--- config.mk ---
export PLATFORM = asap7
export DESIGN_NAME = delay_chain_sensor
export DESIGN_NICKNAME = d
export VERILOG_FILES = /design/src/rtl/delay_sensor_pkg.sv /design/src/rtl/delay_tap_chain.sv /design/src/rtl/delay_chain_sensor.sv
export SDC_FILE = /design/constraint.sdc
export NUM_CORES = 1
export LEC_CHECK = 0
export BUFFER_PORTS_ARGS = -buffer_cell BUFx4_ASAP7_75t_R
export CAP_MARGIN = 20
export CELL_PAD_IN_SITES_DETAIL_PLACEMENT = 0
export CELL_PAD_IN_SITES_GLOBAL_PLACEMENT = 1
export CORE_MARGIN = 2.5
export CORE_UTILIZATION = 35
export CORNER = BC
export DETAILED_ROUTE_END_ITERATION = 8
export HOLD_SLACK_MARGIN = 12.0
export PLACE_DENSITY_LB_ADDON = 0.2
export SLEW_MARGIN = 20
export SYNTH_ARGS = -nofsm -noshare
export SYNTH_HDL_FRONTEND = slang
export SYNTH_SLANG_ARGS = --single-unit
--- constraint.sdc ---
# times in ps, capacitances in fF
create_clock -name clk_i -period 1390 [get_ports clk_i]
set_input_delay 278 -clock clk_i [delete_from_list [all_inputs] [get_ports clk_i]]
set_output_delay 278 -clock clk_i [all_outputs]
set_load 1 [all_outputs]
--- src/rtl/delay_sensor_pkg.sv ---
// Shared types and helpers for the delay-chain sensor: FSM states, depth
// width and the polarity-correction mask for the inverting chain.
package delay_sensor_pkg;

  typedef enum logic [2:0] {
    ST_IDLE    = 3'd0,
    ST_LAUNCH  = 3'd1,
    ST_CAPTURE = 3'd2,
    ST_SYNC    = 3'd3,
    ST_ENCODE  = 3'd4,
    ST_SETTLE  = 3'd5,
    ST_DONE    = 3'd6
  } state_e;

  // Width needed to hold a depth in 0..chain_len.
  function automatic int dw_f(input int chain_len);
    return $clog2(chain_len + 1);
  endfunction

  // Bit k set when stage k is even, i.e. when its settled output is the
  // inverse of the chain input. Callers truncate to their chain length.
  function automatic logic [255:0] pol_mask_f(input int chain_len);
    logic [255:0] mask;
    mask = '0;
    for (int k = 0; k < 256; k++) begin
      if ((k < chain_len) && ((k % 2) == 0)) begin
        mask[k] = 1'b1;
      end else begin
        mask[k] = 1'b0;
      end
    end
    return mask;
  endfunction

endpackage

--- src/rtl/delay_tap_chain.sv ---
// Inverting delay line of CHAIN_LEN single-path stages. Every stage output
// is kept through synthesis and exposed as one bit of the tap bus.
module delay_tap_chain #(
  parameter int CHAIN_LEN = 64
) (
  input  logic                 chain_in_i,
  output logic [CHAIN_LEN-1:0] tap_o
);

  for (genvar k = 0; k < CHAIN_LEN; k++) begin : g_stage
    (* keep *) logic stage_w;
    logic            prev_w;

    if (k == 0) begin : g_head
      assign prev_w = chain_in_i;
    end else begin : g_link
      assign prev_w = g_stage[k-1].stage_w;
    end

    assign stage_w  = ~prev_w;
    assign tap_o[k] = stage_w;
  end

endmodule

--- src/rtl/delay_chain_sensor.sv ---
// Delay-chain sensor: launches alternating transitions into the tap chain,
// double-flops the taps, encodes the propagation depth and accumulates
// sum/min/max over 2^SAMPLES_LOG2 samples, with a sticky bubble flag.
module delay_chain_sensor
  import delay_sensor_pkg::*;
#(
  parameter int CHAIN_LEN     = 64,
  parameter int SAMPLES_LOG2  = 4,
  parameter int SETTLE_CYCLES = 4
) (
  input  logic                                   clk_i,
  input  logic                                   rst_i,
  input  logic                                   start_i,
  output logic                                   busy_o,
  input  logic                                   tap_override_en_i,
  input  logic [CHAIN_LEN-1:0]                   tap_override_i,
  output logic                                   result_valid_o,
  input  logic                                   result_ready_i,
  output logic [dw_f(CHAIN_LEN)+SAMPLES_LOG2-1:0] depth_sum_o,
  output logic [dw_f(CHAIN_LEN)-1:0]             depth_min_o,
  output logic [dw_f(CHAIN_LEN)-1:0]             depth_max_o,
  output logic [dw_f(CHAIN_LEN)-1:0]             last_depth_o,
  output logic                                   bubble_err_o
);

  localparam int DW  = dw_f(CHAIN_LEN);
  localparam int SW  = DW + SAMPLES_LOG2;
  localparam int CW  = (SAMPLES_LOG2 > 0) ? SAMPLES_LOG2 : 1;
  localparam int SCW = $clog2(SETTLE_CYCLES + 1);
  localparam logic [CHAIN_LEN-1:0] POL_MASK    = CHAIN_LEN'(pol_mask_f(CHAIN_LEN));
  localparam logic [CW-1:0]        SAMPLE_LAST = CW'((1 << SAMPLES_LOG2) - 1);
  localparam logic [SCW-1:0]       SETTLE_LAST = SCW'(SETTLE_CYCLES - 1);

  state_e                 state_q;
  logic                   launch_q;
  logic [CHAIN_LEN-1:0]   tap1_q;
  logic [CHAIN_LEN-1:0]   tap2_q;
  logic [CW-1:0]          sample_cnt_q;
  logic [SCW-1:0]         settle_cnt_q;
  logic [SW-1:0]          sum_q;
  logic [DW-1:0]          min_q;
  logic [DW-1:0]          max_q;
  logic [DW-1:0]          last_q;
  logic                   bubble_q;
  logic                   busy_q;
  logic                   valid_q;

  logic [CHAIN_LEN-1:0]   tap_s;
  logic [CHAIN_LEN-1:0]   reached_s;
  logic [DW-1:0]          depth_s;
  logic                   bubble_s;
  logic                   gap_s;
  logic [SW-1:0]          sum_d;
  logic [DW-1:0]          min_d;
  logic [DW-1:0]          max_d;

  delay_tap_chain #(
    .CHAIN_LEN (CHAIN_LEN)
  ) u_chain (
    .chain_in_i (launch_q),
    .tap_o      (tap_s)
  );

  // Reached flags: override bus, or polarity-corrected taps matching the launch value.
  always_comb begin
    reached_s = '0;
    if (tap_override_en_i) begin
      reached_s = tap_override_i;
    end else begin
      reached_s = ~(tap2_q ^ POL_MASK ^ {CHAIN_LEN{launch_q}});
    end
  end

  // Leading-ones depth from bit 0, and bubble when a reached bit follows a gap.
  always_comb begin
    depth_s  = '0;
    bubble_s = 1'b0;
    gap_s    = 1'b0;
    for (int k = 0; k < CHAIN_LEN; k++) begin
      if (!reached_s[k]) begin
        gap_s = 1'b1;
      end else if (gap_s) begin
        bubble_s = 1'b1;
      end else begin
        depth_s = depth_s + DW'(1);
      end
    end
  end

  // Next accumulator values; min/max ties keep the stored value.
  always_comb begin
    sum_d = sum_q + SW'(depth_s);
    min_d = min_q;
    max_d = max_q;
    if (depth_s < min_q) begin
      min_d = depth_s;
    end else begin
      min_d = min_q;
    end
    if (depth_s > max_q) begin
      max_d = depth_s;
    end else begin
      max_d = max_q;
    end
  end

  // Measurement FSM with launch, capture/sync flops, accumulators and registered outputs.
  always_ff @(posedge clk_i) begin
    if (rst_i) begin
      state_q      <= ST_IDLE;
      launch_q     <= 1'b0;
      tap1_q       <= '0;
      tap2_q       <= '0;
      sample_cnt_q <= '0;
      settle_cnt_q <= '0;
      sum_q        <= '0;
      min_q        <= '1;
      max_q        <= '0;
      last_q       <= '0;
      bubble_q     <= 1'b0;
      busy_q       <= 1'b0;
      valid_q      <= 1'b0;
    end else begin
      case (state_q)
        ST_IDLE: begin
          if (start_i) begin
            state_q      <= ST_LAUNCH;
            busy_q       <= 1'b1;
            sum_q        <= '0;
            min_q        <= '1;
            max_q        <= '0;
            bubble_q     <= 1'b0;
            sample_cnt_q <= '0;
          end
        end
        ST_LAUNCH: begin
          launch_q <= ~launch_q;
          state_q  <= ST_CAPTURE;
        end
        ST_CAPTURE: begin
          tap1_q  <= tap_s;
          state_q <= ST_SYNC;
        end
        ST_SYNC: begin
          tap2_q  <= tap1_q;
          state_q <= ST_ENCODE;
        end
        ST_ENCODE: begin
          sum_q        <= sum_d;
          min_q        <= min_d;
          max_q        <= max_d;
          last_q       <= depth_s;
          bubble_q     <= bubble_q | bubble_s;
          settle_cnt_q <= '0;
          state_q      <= ST_SETTLE;
        end
        ST_SETTLE: begin
          if (settle_cnt_q == SETTLE_LAST) begin
            if (sample_cnt_q == SAMPLE_LAST) begin
              state_q <= ST_DONE;
              busy_q  <= 1'b0;
              valid_q <= 1'b1;
            end else begin
              sample_cnt_q <= sample_cnt_q + CW'(1);
              state_q      <= ST_LAUNCH;
            end
          end else begin
            settle_cnt_q <= settle_cnt_q + SCW'(1);
          end
        end
        ST_DONE: begin
          if (result_ready_i) begin
            state_q <= ST_IDLE;
            valid_q <= 1'b0;
          end
        end
        default: begin
          state_q <= ST_IDLE;
          busy_q  <= 1'b0;
          valid_q <= 1'b0;
        end
      endcase
    end
  end

  assign busy_o         = busy_q;
  assign result_valid_o = valid_q;
  assign depth_sum_o    = sum_q;
  assign depth_min_o    = min_q;
  assign depth_max_o    = max_q;
  assign last_depth_o   = last_q;
  assign bubble_err_o   = bubble_q;

endmodule

==> flow_summary.json, run 1 <==
{
  "grt_pass1_wl_mm": 3.47,
  "fp.dieW_um": 20.3,
  "via_per_inst": 7.82,
  "htree_levels": 2,
  "final.setup.tns_ps": 0,
  "dr.first_iter.drc_count": 201,
  "cp.required_ps": 1426,
  "grt_pass1_vias": 6458,
  "core_um2": 226,
  "vias": 7065,
  "cts_setup_buffers": 0,
  "yosysWarnings": 1,
  "initial_core_util_pct": 36.1,
  "route.m4.wl_um": 260,
  "slew_viol_final": 0,
  "clockRootBuffer": "BUFx4",
  "leakagePower_nw": 61.1,
  "max_freq_mhz": 1110,
  "ioPinCount": 104,
  "timing.final.hold_violations": 0,
  "drc": 0,
  "nNetsFinal": 865,
  "critPathMaxFanout": 44,
  "worstSetupEndpointType": "register",
  "hold_class": "reg -> reg",
  "path_class": "in -> reg",
  "gp_congestion": 0.580,
  "cts.repair.resized": 0,
  "postSynthCellCount": 726,
  "grt_max_degree": 48,
  "drive_gt1_share_pct": 35.3,
  "startpoint_type": "primary input",
  "skew_ps": 3.80,
  "wl_per_cell_um": 2.53,
  "grt.overflow.total": 0,
  "clk_latency_ps": 45,
  "ff2ff_path_depth": 21,
  "clkSlewWorstSetupHoldPaths_ps": 21,
  "power_density_nw_per_um2": 2360,
  "syn_nets": 799,
  "cts.sinks": 50,
  "areaGrowthSynthToFinish_pct": 13.1,
  "n_antenna_cell": 0,
  "place_area_um2": 91.6,
  "vdd_ir_drop_max_uv": 875,
  "crit_arrival_ps": 936,
  "route.m3.wl_mm": 1.05,
  "routed_wl_mm": 2.28,
  "worst_pin_slew_ps": 159,
  "m2Wirelength_um": 864,
  "hpwlAfterDp_mm": 1.85,
  "antenna_left": 0,
  "hold_depth": 1,
  "rows": 55,
  "fin_area_um2": 92.3,
  "die_area_um2": 411,
  "fin_crit_ps": 900,
  "status": "finished clean",
  "finalCritPeriodShare_pct": 64.7,
  "cts_tree": "built",
  "relSlewSlack_pct": 50.2,
  "portBuffers": 103,
  "cts_hold_buf": 0,
  "setup_viol": 0,
  "maxCapViolations": 0,
  "cts_buffers": 5,
  "track_usage_pct": 6.47,
  "dr.pass1.iters": 4,
  "die_h_um": 20.3,
  "syn-cell-area_um2": 81.6,
  "rsz0062_at_grt": "false",
  "syn_avg_cell_area_um2": 0.112,
  "clockBufferDepth": 2
}
==> metrics by stage <==
stage	setup slack, ps	hold WS, ps	util (%)	total power, mW	instances
floorplan	576	38.6	-	0.170	726
global placement	462	40.5	40.5	0.190	895
detailed placement	453	40.0	40.5	0.190	895
CTS	505	40.8	40.8	0.218	903
global route	473	42.1	40.8	0.225	903
finish	490	40.7	40.8	0.217	903
==> state kept, by name (all words and copies together), names as in the netlist <==
signal,count
tap2_q,2
settle_cnt_q,3
tap1_q,2
sample_cnt_q,4
busy_o,1
result_valid_o,1
depth_max_o,7
bubble_err_o,1
depth_min_o,7
launch_q,1
state_q,3
last_depth_o,7
depth_sum_o,11
==> power breakdown <==
group          leakage [nW]  switching, mW  internal (mW)
clock                 0.516         0.0180         0.0109
sequential             7.94        0.00616         0.0618
combinational          52.6         0.0671         0.0534
total                  61.1         0.0913          0.126
==> cell usage in the layout, fill, tap and decap left out, types with 22 or more instances in the layout <==
| cell | instances |
|---|---|
| OA211x2 | 33 |
| OAI21x1 | 22 |
| DFFHQNx1 | 50 |
| AOI21x1 | 26 |
| NAND2x1 | 61 |
| AND3x1 | 38 |
| OA21x2 | 34 |
| BUFx4 | 108 |
| INVx1 | 77 |
| OR3x1 | 39 |
| AND2x2 | 42 |
| AO21x1 | 68 |
| NOR2x1 | 30 |
==> layer usage <==
layer | vias to the layer above | track usage, %
M7 | - | 0
M6 | 2 | 0
M5 | 2 | 2.19
M4 | 56 | 2.66
M3 | 411 | 12.5
M2 | 3852 | 14.1
M1 | 2742 | -
==> final timing paths <==
| path | slack, ps | start | to |
|---|---|---|---|
| hold / removal | 41 | sample_cnt_q[3]$_SDFFE_PP0P_ | sample_cnt_q[3]$_SDFFE_PP0P_ |
| hold reg to reg | 41 | sample_cnt_q[3]$_SDFFE_PP0P_ | sample_cnt_q[3]$_SDFFE_PP0P_ |
| setup reg to reg | 735 | launch_q$_SDFFE_PP0P_ | depth_sum_o[6]$_SDFFE_PP0P_ |
| setup / recovery | 490 | tap_override_en_i | depth_sum_o[6]$_SDFFE_PP0P_ |
==> worst max-delay path: stages <==
cell and delay (ps):
BUFx4 34, INVx1 66, AND2x2 51, OAI22x1 21, OR4x1 37, OR3x2 47, OR3x2 40, OR3x1 21
AO32x1 25, AO21x1 33, NAND2x1 18, FAx1 31, OR3x1 30, OA31x2 17, OA31x2 22, AOI21x1 13
OA21x2 21, AO21x1 16, AO21x1 16, FAx1 32, AO22x1 19, AND2x2 15
==> area by class of cell <==
| type | count | area, µm² |
|---|---|---|
| Clock buffer | 7 | 0.656 |
| Clock inverter | 1 | 0.0729 |
| Fill cell | 1170 | 134 |
| Inverter | 79 | 3.54 |
| Multi-Input combinational cell | 552 | 59.6 |
| Sequential cell | 50 | 14.6 |
| Tap cell | 110 | 3.21 |
| Timing Repair Buffer | 104 | 10.6 |
Power figures use the tool's default switching activity.
==> run 2, diff against run 1 <==
==> constraint.sdc (replaced) <==
# times in ps, capacitances in fF
create_clock -name clk_i -period 745 [get_ports clk_i]
set_input_delay 149 -clock clk_i [delete_from_list [all_inputs] [get_ports clk_i]]
set_output_delay 149 -clock clk_i [all_outputs]
set_load 1 [all_outputs]
==> run 2 against run 1 <==
Against the previous run:
- critical path type unchanged
- first-iteration DRC count increased by 27%
- largest power group unchanged
- cell area up 1.5%
- register-to-register slack lost 620 ps
- critical path depth increased by 1
- count of clock-buffer cells in the layout is the same
- clock skew rose by 0.27 ps
- sequential share of layout area fell by 0.23 points
- utilization up 0.61 points
- sequential power up 87%
- power increased by 96%
==> flow_summary.json, run 2 (synthesized netlist as in run 1, its figures left out) <==
{
  "status": "finished clean",
  "vdd_ir_drop_max_uv": 2260,
  "hold_class": "reg -> reg",
  "via_per_inst": 7.75,
  "route.m4.wl_um": 280,
  "clockRootBuffer": "BUFx4",
  "maxCapViolations": 0,
  "clockBufferDepth": 2,
  "setup_viol": 0,
  "fin_crit_ps": 691,
  "power_uw": 426,
  "skew_ps": 4.07,
  "largest_reg_flops": 11,
  "clkSlewWorstSetupHoldPaths_ps": 22,
  "timing.final.hold_violations": 0,
  "cp.buffers_inverters": 3,
  "dr.pass1.iters": 4,
  "cts_setup_buffers": 0,
  "drive_gt1_share_pct": 36.2,
  "antenna_left": 0,
  "route.m3.wl_mm": 1.08,
  "ioPinCount": 104,
  "cpMostUsedCell": "AO21x1",
  "cts.sinks": 50,
  "n_antenna_cell": 0,
  "initial_core_util_pct": 36.1,
  "grt_max_degree": 30,
  "htree_levels": 2,
  "grt_pass1_vias": 6538,
  "die_h_um": 20.3,
  "final_util_pct": 41.4,
  "core_um2": 226,
  "rows": 55,
  "cp.required_ps": 781,
  "critPathMaxStageDelay_ps": 40,
  "final_common_cell": "BUFx4",
  "wl_per_cell_um": 2.54,
  "worst_pin_slew_ps": 152,
  "cts.repair.resized": 0,
  "cts_buffers": 5,
  "cts_hold_buf": 0,
  "finalCritPeriodShare_pct": 92.7,
  "worstSetupEndpointType": "register",
  "relSlewSlack_pct": 52.4,
  "hpwlAfterDp_mm": 1.91,
  "dr.first_iter.drc_count": 256,
  "max_freq_mhz": 1450,
  "startpoint_type": "primary input",
  "grt.overflow.total": 0,
  "critPathSlowestCell": "AND2x2",
  "crit_arrival_ps": 727,
  "areaGrowthSynthToFinish_pct": 14.8,
  "leakagePower_nw": 62.6,
  "nNetsFinal": 876,
  "die_area_um2": 411,
  "final.setup.tns_ps": 0,
  "final_cell_mix": "BUFx4 (108), INVx1 (77), AO21x1 (68), NAND2x1 (61), DFFHQNx1 (50)",
  "routed_wl_mm": 2.32,
  "crit_family": "compound AO/OA/AOI/OAI gates",
  "gp_congestion": 0.585,
  "power_density_nw_per_um2": 4540,
  "drc": 0,
  "path_class": "in -> reg",
  "vias": 7081,
  "fillCellCount": 1181,
  "track_usage_pct": 6.60,
  "critPathMaxFanout": 16,
  "slew_viol_final": 0,
  "cts_tree": "built",
  "fp.dieW_um": 20.3,
  "portBuffers": 103,
  "grt_pass1_wl_mm": 3.54,
  "path_cells": "BUFx4, INVx1, AND2x2, OAI22x1, OR4x1, OR3x2, BUFx3, NOR3x2, OAI21x1, AO32x1, AO21x1, NAND2x1, FAx1, OR3x1, OA31x2, OA31x2, AOI21x1, OA21x2, AO21x1, AO21x1, FAx1, AO22x1, AND2x2",
  "m2Wirelength_um": 859,
  "clk_latency_ps": 45,
  "rsz0062_at_grt": "false"
}
-- run 2: cell types whose count changed in the layout (fill, tap and decap cells not counted) --
cell | before | now
BUFx24 | 0 | 1
BUFx2 | 2 | 1
BUFx6f | 0 | 1
BUFx3 | 1 | 11
-- run 2: worst paths after layout --
check / from / depth (start not counted) / slack (ps) / end
setup / recovery: tap_override_en_i / 23 / 54 / depth_sum_o[6]$_SDFFE_PP0P_
hold / removal: last_depth_o[0]$_SDFFE_PP0P_ / 1 / 41 / last_depth_o[0]$_SDFFE_PP0P_
setup reg to reg: launch_q$_SDFFE_PP0P_ / 22 / 112 / depth_sum_o[6]$_SDFFE_PP0P_
hold reg to reg: last_depth_o[0]$_SDFFE_PP0P_ / 1 / 41 / last_depth_o[0]$_SDFFE_PP0P_
-- run 2: metrics by stage --
stage                     setup slack, ps  hold slack (ps)  cells  instance area (µm²)
after global routing                 38.4             42.9    914                 93.7
after global placement               18.3             40.6    906                 92.6
final                                54.5             40.8    914                 93.7
after detailed placement             8.56             40.3    906                 92.6
after CTS                            60.7             41.4    914                 93.7
after floorplan                      60.1             38.6    726                 81.6
-- run 2: layer usage --
metal	up-vias	global-route usage, %
M2	3816	14.2
M1	2764	-
M7	-	0
M3	434	13.0
M6	2	0
M5	2	2.17
M4	63	2.84
-- run 2: area by class of cell --
class / instances / area (µm²) / share of cell area, %
Clock buffer: 7 / 1.02 / 1.09
Tap cell: 110 / 3.21 / 3.42
Inverter: 79 / 3.54 / 3.78
Clock inverter: 1 / 0.0729 / 0.0778
Sequential cell: 50 / 14.6 / 15.6
Timing Repair Buffer: 115 / 11.6 / 12.4
Multi-Input combinational cell: 552 / 59.6 / 63.7
-- run 2: power by group --
part	internal [mW]	switching, mW
Sequential	0.115	0.0117
Combinational	0.101	0.126
Clock	0.0364	0.0348
-- run 2: worst reg2reg max path: cells and delay by family (launching register included) --
| kind | cells | stage delay (ps) |
|---|---|---|
| compound gates | 11 | 224 |
| xor+xnor | 1 | 46 |
| fa+ha+maj | 2 | 64 |
| buf+inv | 1 | 26 |
| flops | 1 | 58 |
| simple gates | 7 | 208 |
==> run 3, diff against run 2 <==
--- a/config.mk
+++ b/config.mk
@@ -5,6 +5,7 @@
 export SDC_FILE = /design/constraint.sdc
 export NUM_CORES = 1
 export LEC_CHECK = 0
+export ABC_AREA = 1
 export BUFFER_PORTS_ARGS = -buffer_cell BUFx4_ASAP7_75t_R
 export CAP_MARGIN = 20
 export CELL_PAD_IN_SITES_DETAIL_PLACEMENT = 0
==> run 3 against run 2 <==
Against the previous run:
- global-route usage is 0.73 points lower
- fmax is 4.6% lower
- sequential power is 24% higher
- non-clock buffer count is 111 higher
- synthesized area is 7.0% higher
- synthesized cell count is 4.8% higher
- hold slack worse by 6.1 ps
- critical endpoint is now depth_sum_o[5]$_SDFFE_PP0P_
- largest cell class unchanged
==> flow_summary.json, run 3 <==
{
  "critPathMaxStageDelay_ps": 28,
  "track_usage_pct": 5.87,
  "grt.overflow.total": 0,
  "final_common_cell": "INVx1",
  "gp_congestion": 0.547,
  "ioPinCount": 104,
  "via_per_inst": 6.33,
  "clk_latency_ps": 45,
  "drive_gt1_share_pct": 39.5,
  "m2Wirelength_um": 828,
  "syn-cell-area_um2": 87.3,
  "postSynthCellCount": 761,
  "highest_layer": "M5",
  "holdCritStartpoint": "bubble_err_o$_SDFFE_PP0P_",
  "grt_pass1_wl_mm": 3.36,
  "wl_per_cell_um": 1.95,
  "die_h_um": 20.8,
  "hold_class": "reg -> reg",
  "final.setup.tns_ps": 0,
  "grt_max_degree": 47,
  "maxCapViolations": 0,
  "nNetsFinal": 1041,
  "clkSlewWorstSetupHoldPaths_ps": 21,
  "drc": 0,
  "hpwlAfterDp_mm": 1.82,
  "vdd_ir_drop_max_uv": 2220,
  "clockBufferDepth": 2,
  "final_cell_mix": "INVx1 (137), BUFx3 (119), BUFx4 (107), AO21x1 (98), NAND2x1 (61)",
  "r2r_start": "launch_q$_SDFFE_PP0P_",
  "initial_core_util_pct": 36.1,
  "rsz0062_at_grt": "true",
  "finalCritPeriodShare_pct": 97.2,
  "yosysWarnings": 1,
  "worstSetupEndpointType": "register",
  "syn_nets": 834,
  "worst_pin_slew_ps": 175,
  "fp.dieW_um": 20.8,
  "largest_reg_flops": 11,
  "crit_family": "simple AND/OR/NAND/NOR gates",
  "cts.sinks": 50,
  "cp.required_ps": 782,
  "htree_levels": 2,
  "path_class": "in -> reg",
  "fin_crit_ps": 724,
  "dr.first_iter.drc_count": 73,
  "route.m3.wl_mm": 1.02,
  "dr.pass1.iters": 4,
  "fillCellCount": 1276,
  "clockRootBuffer": "BUFx4",
  "place_worst_setup_slack_ps": -47.6,
  "slew_viol_final": 0,
  "areaGrowthSynthToFinish_pct": 27.6,
  "cts_buffers": 5,
  "timing.final.hold_violations": 0,
  "whs_ps": 34.7,
  "syn_avg_cell_area_um2": 0.115,
  "skew_ps": 3.56,
  "route.m4.wl_um": 158,
  "cp.buffers_inverters": 5,
  "setup_viol": 0,
  "n_antenna_cell": 0,
  "antenna_left": 0,
  "routed_wl_mm": 2.11,
  "final_util_pct": 46.0,
  "cts_tree": "built",
  "core_um2": 242,
  "critPathSlowestCell": "XOR2x2",
  "max_freq_mhz": 1380,
  "relSlewSlack_pct": 45.4,
  "regArea_um2": 14.6,
  "grt_pass1_vias": 6685,
  "vias": 6851,
  "multi_input_area_um2": 64.4,
  "power_density_nw_per_um2": 6440,
  "leakagePower_nw": 78.1,
  "startpoint": "tap_override_en_i",
  "die_area_um2": 432,
  "status": "finished clean",
  "rows": 57,
  "setup_ws_ps": 21.2,
  "critPathMaxFanout": 8,
  "crit_arrival_ps": 760,
  "startpoint_type": "primary input",
  "portBuffers": 103
}
[run 3: area by class of cell]
cell class | count | share of cell area (%)
Timing Repair Buffer | 226 | 19.5
Clock buffer | 7 | 0.877
Sequential cell | 50 | 13.1
Inverter | 142 | 5.68
Tap cell | 114 | 2.99
Multi-Input combinational cell | 543 | 57.8
Clock inverter | 1 | 0.0655
[run 3: layer usage]
layer / vias to the layer above / GRT usage (%)
M5: 0 / 1.86
M1: 2862 / -
M4: 66 / 1.75
M7: - / 0
M6: 0 / 0
M3: 250 / 12.1
M2: 3673 / 12.7
[run 3: where the power goes]
part           switching, mW  internal [mW]
clock                 0.0348         0.0350
sequential            0.0183          0.139
combinational          0.291          0.200
[run 3: metrics by stage]
step / power (mW) / area [µm²] / cells
after floorplan: 0.554 / 87.7 / 761
after detailed placement: 0.654 / 109 / 1061
after global placement: 0.651 / 109 / 1061
after global routing: 0.748 / 111 / 1083
after CTS: 0.722 / 110 / 1069
final: 0.718 / 111 / 1083
[run 3: worst register-to-register path, delay by kind of cell (launching register included)]
family                     cells  stage delay, ps
and+or+nand+nor               25             364
AOI/OAI and AO/OA              7              97
DFF                            1              63
buffers and inverters          4              57
xor gates and xnor gates       2              55
adders and majority gates      2              39
[run 3: final timing paths]
check                                 to  slack, ps  cells after the start
min            bubble_err_o$_SDFFE_PP0P_         35                      1
min reg2reg    bubble_err_o$_SDFFE_PP0P_         35                      1
max reg2reg  depth_sum_o[5]$_SDFFE_PP0P_         63                     40
max          depth_sum_o[5]$_SDFFE_PP0P_         21                     41
[run 3: what timing repair did]
| action | in CTS | in global routing |
|---|---|---|
| setup endpoints to repair | 0 | 13 |
| hold endpoints to repair | 0 | 0 |
| resized for setup | 0 | 3 |
| hold buffers | 0 | 0 |
| setup buffers | 0 | 14 |
